**config.mk**
```make
export PLATFORM = ihp-sg13g2
export DESIGN_NAME = io_port_unit
export DESIGN_NICKNAME = d
export VERILOG_FILES = /design/src/rtl/io_port_unit.sv
export SDC_FILE = /design/constraint.sdc
export NUM_CORES = 1
export LEC_CHECK = 0
export BUFFER_PORTS_ARGS = -buffer_cell sg13g2_buf_2
export CAP_MARGIN = 10
export CORE_ASPECT_RATIO = 0.5
export CORE_MARGIN = 18
export CORE_UTILIZATION = 50
export CTS_CLUSTER_SIZE = 8
export DETAILED_ROUTE_END_ITERATION = 10
export GPL_TIMING_DRIVEN = 0
export PLACE_DENSITY = 0.75
export SETUP_SLACK_MARGIN = 0.02
export SLEW_MARGIN = 10
export SYNTH_ARGS = -nofsm -noshare
export SYNTH_HDL_FRONTEND = slang
export SYNTH_SLANG_ARGS = --single-unit
```
**constraint.sdc**
```tcl
create_clock -name clk -period 1.25 [get_ports clk]
set_input_delay 0.0625 -clock clk [delete_from_list [all_inputs] [get_ports clk]]
set_output_delay 0.0625 -clock clk [all_outputs]
set_load 0.1 [all_outputs]
```
**src/rtl/io_port_unit.sv**
```systemverilog
// io_port_unit: peripheral I/O stage behind the CPU core.
//   ROM I/O ports (WRR write / RDR read) are selected by SRC[7:4].
//   RAM output ports (WMP) are selected by {bankSel[1:0], SRC[7:6]} % RAM_PORTS.
//   Each external ROM input nibble is synchronised and debounced before it
//   can be read.
// Ports:
//   clk, rstN          clock, async active-low reset
//   srcWe, srcData     one-clock strobe that loads SRC from the register pair
//   bankSel            current DCL bank (only [1:0] selects a RAM port)
//   accIn              ACC value written by WRR/WMP
//   ioWe, ioRe, ioSel  I/O write/read strobes; ioSel 0 = ROM port, 1 = RAM port
//   romPortIn          raw external pins, port k at [4k+3:4k]
//   romPortOut         ROM port output latches
//   ramPortOut         RAM port output latches
//   romIoDataOut       read nibble to the ALU mux (1-cycle latency, held)
//   portErr            one-clock pulse per access to an unimplemented ROM port

// Per-nibble input conditioner: 2-flop synchroniser plus debounce FSM.
module io_debounce #(
    parameter int DEBOUNCE_CYCLES = 8
) (
    input  logic       clk,
    input  logic       rstN,
    input  logic [3:0] pin,
    output logic [3:0] value
);
    localparam int CW = $clog2(DEBOUNCE_CYCLES);
    localparam logic [CW-1:0] CNT_LAST = CW'(DEBOUNCE_CYCLES - 1);

    typedef enum logic {STABLE, COUNTING} state_t;

    logic [3:0]    sync1, sync2;
    logic [3:0]    deb_q, deb_d;
    logic [CW-1:0] cnt_q, cnt_d;
    state_t        state_q, state_d;

    always_ff @(posedge clk or negedge rstN) begin
        if (!rstN) begin
            sync1   <= '0;
            sync2   <= '0;
            deb_q   <= '0;
            cnt_q   <= '0;
            state_q <= STABLE;
        end else begin
            sync1   <= pin;
            sync2   <= sync1;
            deb_q   <= deb_d;
            cnt_q   <= cnt_d;
            state_q <= state_d;
        end
    end

    // The counter tracks how many consecutive samples have disagreed with
    // the accepted value; any disagreeing value keeps it running, and the
    // value present at the final sample is the one accepted.
    always_comb begin
        state_d = state_q;
        cnt_d   = cnt_q;
        deb_d   = deb_q;
        case (state_q)
            STABLE: begin
                if (sync2 != deb_q) begin
                    state_d = COUNTING;
                    cnt_d   = CW'(1);
                end else begin
                    cnt_d   = '0;
                end
            end
            COUNTING: begin
                if (sync2 == deb_q) begin
                    state_d = STABLE;
                    cnt_d   = '0;
                end else if (cnt_q == CNT_LAST) begin
                    deb_d   = sync2;
                    state_d = STABLE;
                    cnt_d   = '0;
                end else begin
                    cnt_d   = cnt_q + CW'(1);
                end
            end
        endcase
    end

    assign value = deb_q;
endmodule

module io_port_unit #(
    parameter int ROM_PORTS       = 4,
    parameter int RAM_PORTS       = 4,
    parameter int DEBOUNCE_CYCLES = 8
) (
    input  logic                   clk,
    input  logic                   rstN,
    input  logic                   srcWe,
    input  logic [7:0]             srcData,
    input  logic [3:0]             bankSel,
    input  logic [3:0]             accIn,
    input  logic                   ioWe,
    input  logic                   ioRe,
    input  logic                   ioSel,
    input  logic [4*ROM_PORTS-1:0] romPortIn,
    output logic [4*ROM_PORTS-1:0] romPortOut,
    output logic [4*RAM_PORTS-1:0] ramPortOut,
    output logic [3:0]             romIoDataOut,
    output logic                   portErr
);
    localparam logic [4:0] ROM_LIM = 5'(ROM_PORTS);

    logic [7:0]                  src;
    logic [3:0]                  port_k;
    logic                        rom_hit;
    logic [3:0]                  ram_key;
    logic [31:0]                 ram_idx;
    logic [ROM_PORTS-1:0][3:0]   deb;
    logic [ROM_PORTS-1:0][3:0]   rom_q;
    logic [RAM_PORTS-1:0][3:0]   ram_q;
    logic [3:0]                  rd_val;
    logic [3:0]                  rd_q;
    logic                        err_q;
    logic                        unused_bits;

    // Accesses decode from the registered SRC, so an srcWe at the same edge
    // only affects the following access.
    assign port_k  = src[7:4];
    assign rom_hit = {1'b0, port_k} < ROM_LIM;
    assign ram_key = {bankSel[1:0], src[7:6]};
    assign ram_idx = 32'(ram_key) % RAM_PORTS;

    // Only parts of SRC and bankSel take part in port selection.
    assign unused_bits = ^{bankSel[3:2], src[3:0]};

    for (genvar g = 0; g < ROM_PORTS; g++) begin : g_in
        io_debounce #(.DEBOUNCE_CYCLES(DEBOUNCE_CYCLES)) u_deb (
            .clk   (clk),
            .rstN  (rstN),
            .pin   (romPortIn[4*g +: 4]),
            .value (deb[g])
        );
    end

    always_comb begin
        rd_val = '0;
        for (int i = 0; i < ROM_PORTS; i++) begin
            if (port_k == 4'(i)) rd_val = deb[i];
        end
    end

    always_ff @(posedge clk or negedge rstN) begin
        if (!rstN) begin
            src   <= '0;
            rom_q <= '0;
            ram_q <= '0;
            rd_q  <= '0;
            err_q <= 1'b0;
        end else begin
            if (srcWe) src <= srcData;
            if (ioWe && !ioSel && rom_hit) begin
                for (int i = 0; i < ROM_PORTS; i++) begin
                    if (port_k == 4'(i)) rom_q[i] <= accIn;
                end
            end
            if (ioWe && ioSel) begin
                for (int i = 0; i < RAM_PORTS; i++) begin
                    if (ram_idx == 32'(i)) ram_q[i] <= accIn;
                end
            end
            // Registered every clock, so each bad strobe gives exactly one
            // high cycle and back-to-back bad strobes keep it high.
            err_q <= (ioWe || ioRe) && !ioSel && !rom_hit;
            // Reserved RAM-side read and unimplemented ports both return 0.
            if (ioRe) rd_q <= (ioSel || !rom_hit) ? 4'h0 : rd_val;
        end
    end

    assign romPortOut   = rom_q;
    assign ramPortOut   = ram_q;
    assign romIoDataOut = rd_q;
    assign portErr      = err_q;
endmodule
```
==> impl_metrics.tcl <==
set metrics [dict create \
    grt_pass1_vias 2505 \
    min-delay-start "srcWe" \
    rsz0062_at_grt "no" \
    die_y_um 121 \
    cts.root.buffer_cell "buf_8" \
    violations "max-fanout violations" \
    cp.required_ps 1420 \
    seqCellArea_um2 5140 \
    cp_max_fo 1 \
    drive_above_1_share_pct 22.1 \
    worst_ir_drop_vdd_v 0.0185 \
    top_usage_layer "Metal2" \
    route.detailed.drc 0 \
    grt_overflow 0 \
    yosys_warnings 1 \
    avgSynthCellArea_um2 28.4 \
    viasPerCell 6.01 \
    final_util_pct 65.5 \
    gpl.final_weighted_congestion 0.504 \
    final_common_cell "dfrbpq_1" \
    via_count 2361 \
    initial_core_util_pct 51.1 \
    n_fill_cell 582 \
    clock_sinks 105 \
    grt_util_metal3_pct 9.30 \
    drv_slew 0 \
    multi_input_area_um2 1930 \
    yosys-top-cells-area "dfrbpq_1, mux2_1, xor2_1" \
    dieArea_um2 24800 \
    metal4_usage_pct 0 \
    crit_start "srcData[5]" \
    holdCritPathClass "input pin to flop" \
    path_class "input pin to flop" \
    p_leak_nw 393 \
    max-slew-margin-rel_pct 85.6 \
    hold_depth 2 \
    die_w_um 205 \
    core_um2 14100 \
    syn_area_um2 7180 \
    cp.arrival_ps 1350 \
    endpoint_kind "flop" \
    ant_nets 0 \
    drt_pass1_iterations 4 \
    gr-usage-metal2_pct 18.0 \
    io_pins 75 \
    regToRegSetupSlack_ps 130 \
    yosysTopAreaCell "dfrbpq_1" \
    synth-seq-cells 105 \
    fin_nets 426 \
    routed_wl_um 11500 \
    max_freq_mhz 849 \
    syn_nets 291 \
    cts_tree "done" \
    synthCells 253 \
    r2r_end "romPortOut[5]" \
    hold_end "src[7]" \
    gr-usage-all-layers_pct 6.52 \
    r2r_start "src[7]" \
    clk_pin_slew_worst_paths_ps 30 \
    synth_top_area_share_pct 71.7 \
    tap_cells 0 \
    antenna_found_initial 0 \
    final.min_clock_period_ps 1180 \
    row_count 22 \
    fanout_violations 1 \
    status "complete, but fails checks" \
    avgRoutedWirePerCell_um 29.3 \
    fin_skew_ps 5.74 \
    tightest_slew_ps 362 \
    post_cts_resize_count 0 \
    grt_pass1_wl_um 17600 \
    r2r_cells 3 \
    clock_latency_ps 300 \
    port_buffers 66 \
    setup-violations-final 0 \
    final_hold_viol_count 0 \
    cts_max_level 4 \
    area_growth_pct 28.1 \
    yosysSeqAreaShare_pct 71.7 \
    ys_types 21 \
    holdWs_ps 31.9 \
    numCtsBuffers 17 \
    antenna_cells 0 \
    drtIter0Drc 104 \
    cap_viol_max_count 0 \
    power_w 0.0116 \
    p_per_area_nw_per_um2 1260 \
    ctsLongestPathBuffers 2 \
    layout_common_cells "dfrbpq_1, buf_2, mux2_1, dlygate4sd3_1, buf_1" \
    period_share_pct 94.3 \
    cp-start-kind "input pin" \
    grt_start_max_net_pins 17 \
    dpl.hpwl_um 8310 \
]
[cells in the mapped netlist (all sizes together)]
cell type and count:
nor3 12, mux4 4, a21oi 4, mux2 49, nor2b 8, a21o 4
nor2 3, dfrbpq 105, buf 7, and2 1, o21ai 3, nand2 8
nor4 4, xnor2 4, inv 7, nand4 8, nand3 1, or2 1
xor2 20
[state kept, by name (all words and copies together), names as in the netlist]
name and count:
g_in.u_deb.value 16, g_in.u_deb.cnt_q 12, portErr 1, g_in.u_deb.sync1 16, romPortOut 16, src 4
ramPortOut 16, romIoDataOut 4, g_in.u_deb.sync2 16, g_in.u_deb.state_q 4
[metrics by stage]
step / setup slack, ps / instance area (µm²) / cells / TNS [ps]
2_1_floorplan: 331 / 7180 / 253 / 0
3_3_place_gp: -211 / 7780 / 319 / -19710
3_5_place_dp: 157 / 7920 / 339 / 0
4_1_cts: 108 / 9180 / 392 / 0
5_1_grt: 39.8 / 9200 / 393 / 0
6_report: 71.6 / 9200 / 393 / 0
[cell type report]
type	count	share of cell area, %
inverter	7	0.414
clock inverter	7	0.414
buffer	7	0.710
sequential	105	55.9
clock buffer	17	8.15
multi-input combinational	134	21.0
timing repair buffer	116	13.4
[repair_timing]
| item | CTS | global route |
|---|---|---|
| setup buffers | 0 | 1 |
| endpoints found under the hold margin | 22 | 0 |
| setup endpoints to repair | 0 | 1 |
| hold buffers | 29 | 0 |
[cells by family after synthesis]
logic type / Yosys count / share of synthesized area (%)
flops: 105 / 71.7
mux: 53 / 14.5
simple gates: 46 / 5.94
xor+xnor: 24 / 4.85
buf+inv: 14 / 1.44
compound gates: 11 / 1.59
[layer usage]
layer | wire length, µm | vias up
Metal3 | 4680 | 29
Metal1 | - | 1253
Metal4 | 121 | 0
Metal5 | 0 | -
Metal2 | 6700 | 1079
[worst max path at each step]
stage	endpoint	slack [ps]
2_1_floorplan	romPortOut[0]	330
3_3_place_gp	g_in[0].u_deb.sync1[1]	-210
3_5_place_dp	romPortOut[5]	160
4_1_cts	src[4]	110
5_1_grt	romPortOut[5]	40
6_report	src[5]	70
[critical path, cell delays in order]
cell and delay (ps):
dlygate4sd3_1 350, buf_2 70, nand2_1 50, dlygate4sd3_1 400, o21ai_1 40, dlygate4sd3_1 380
[power by group]
part           internal (W)  switching (W)
Clock               0.00193       0.000932
Combinational      0.000929        0.00163
Sequential          0.00572       0.000431
Total               0.00858        0.00300
Note: power is estimated with default switching activity, not from simulation.
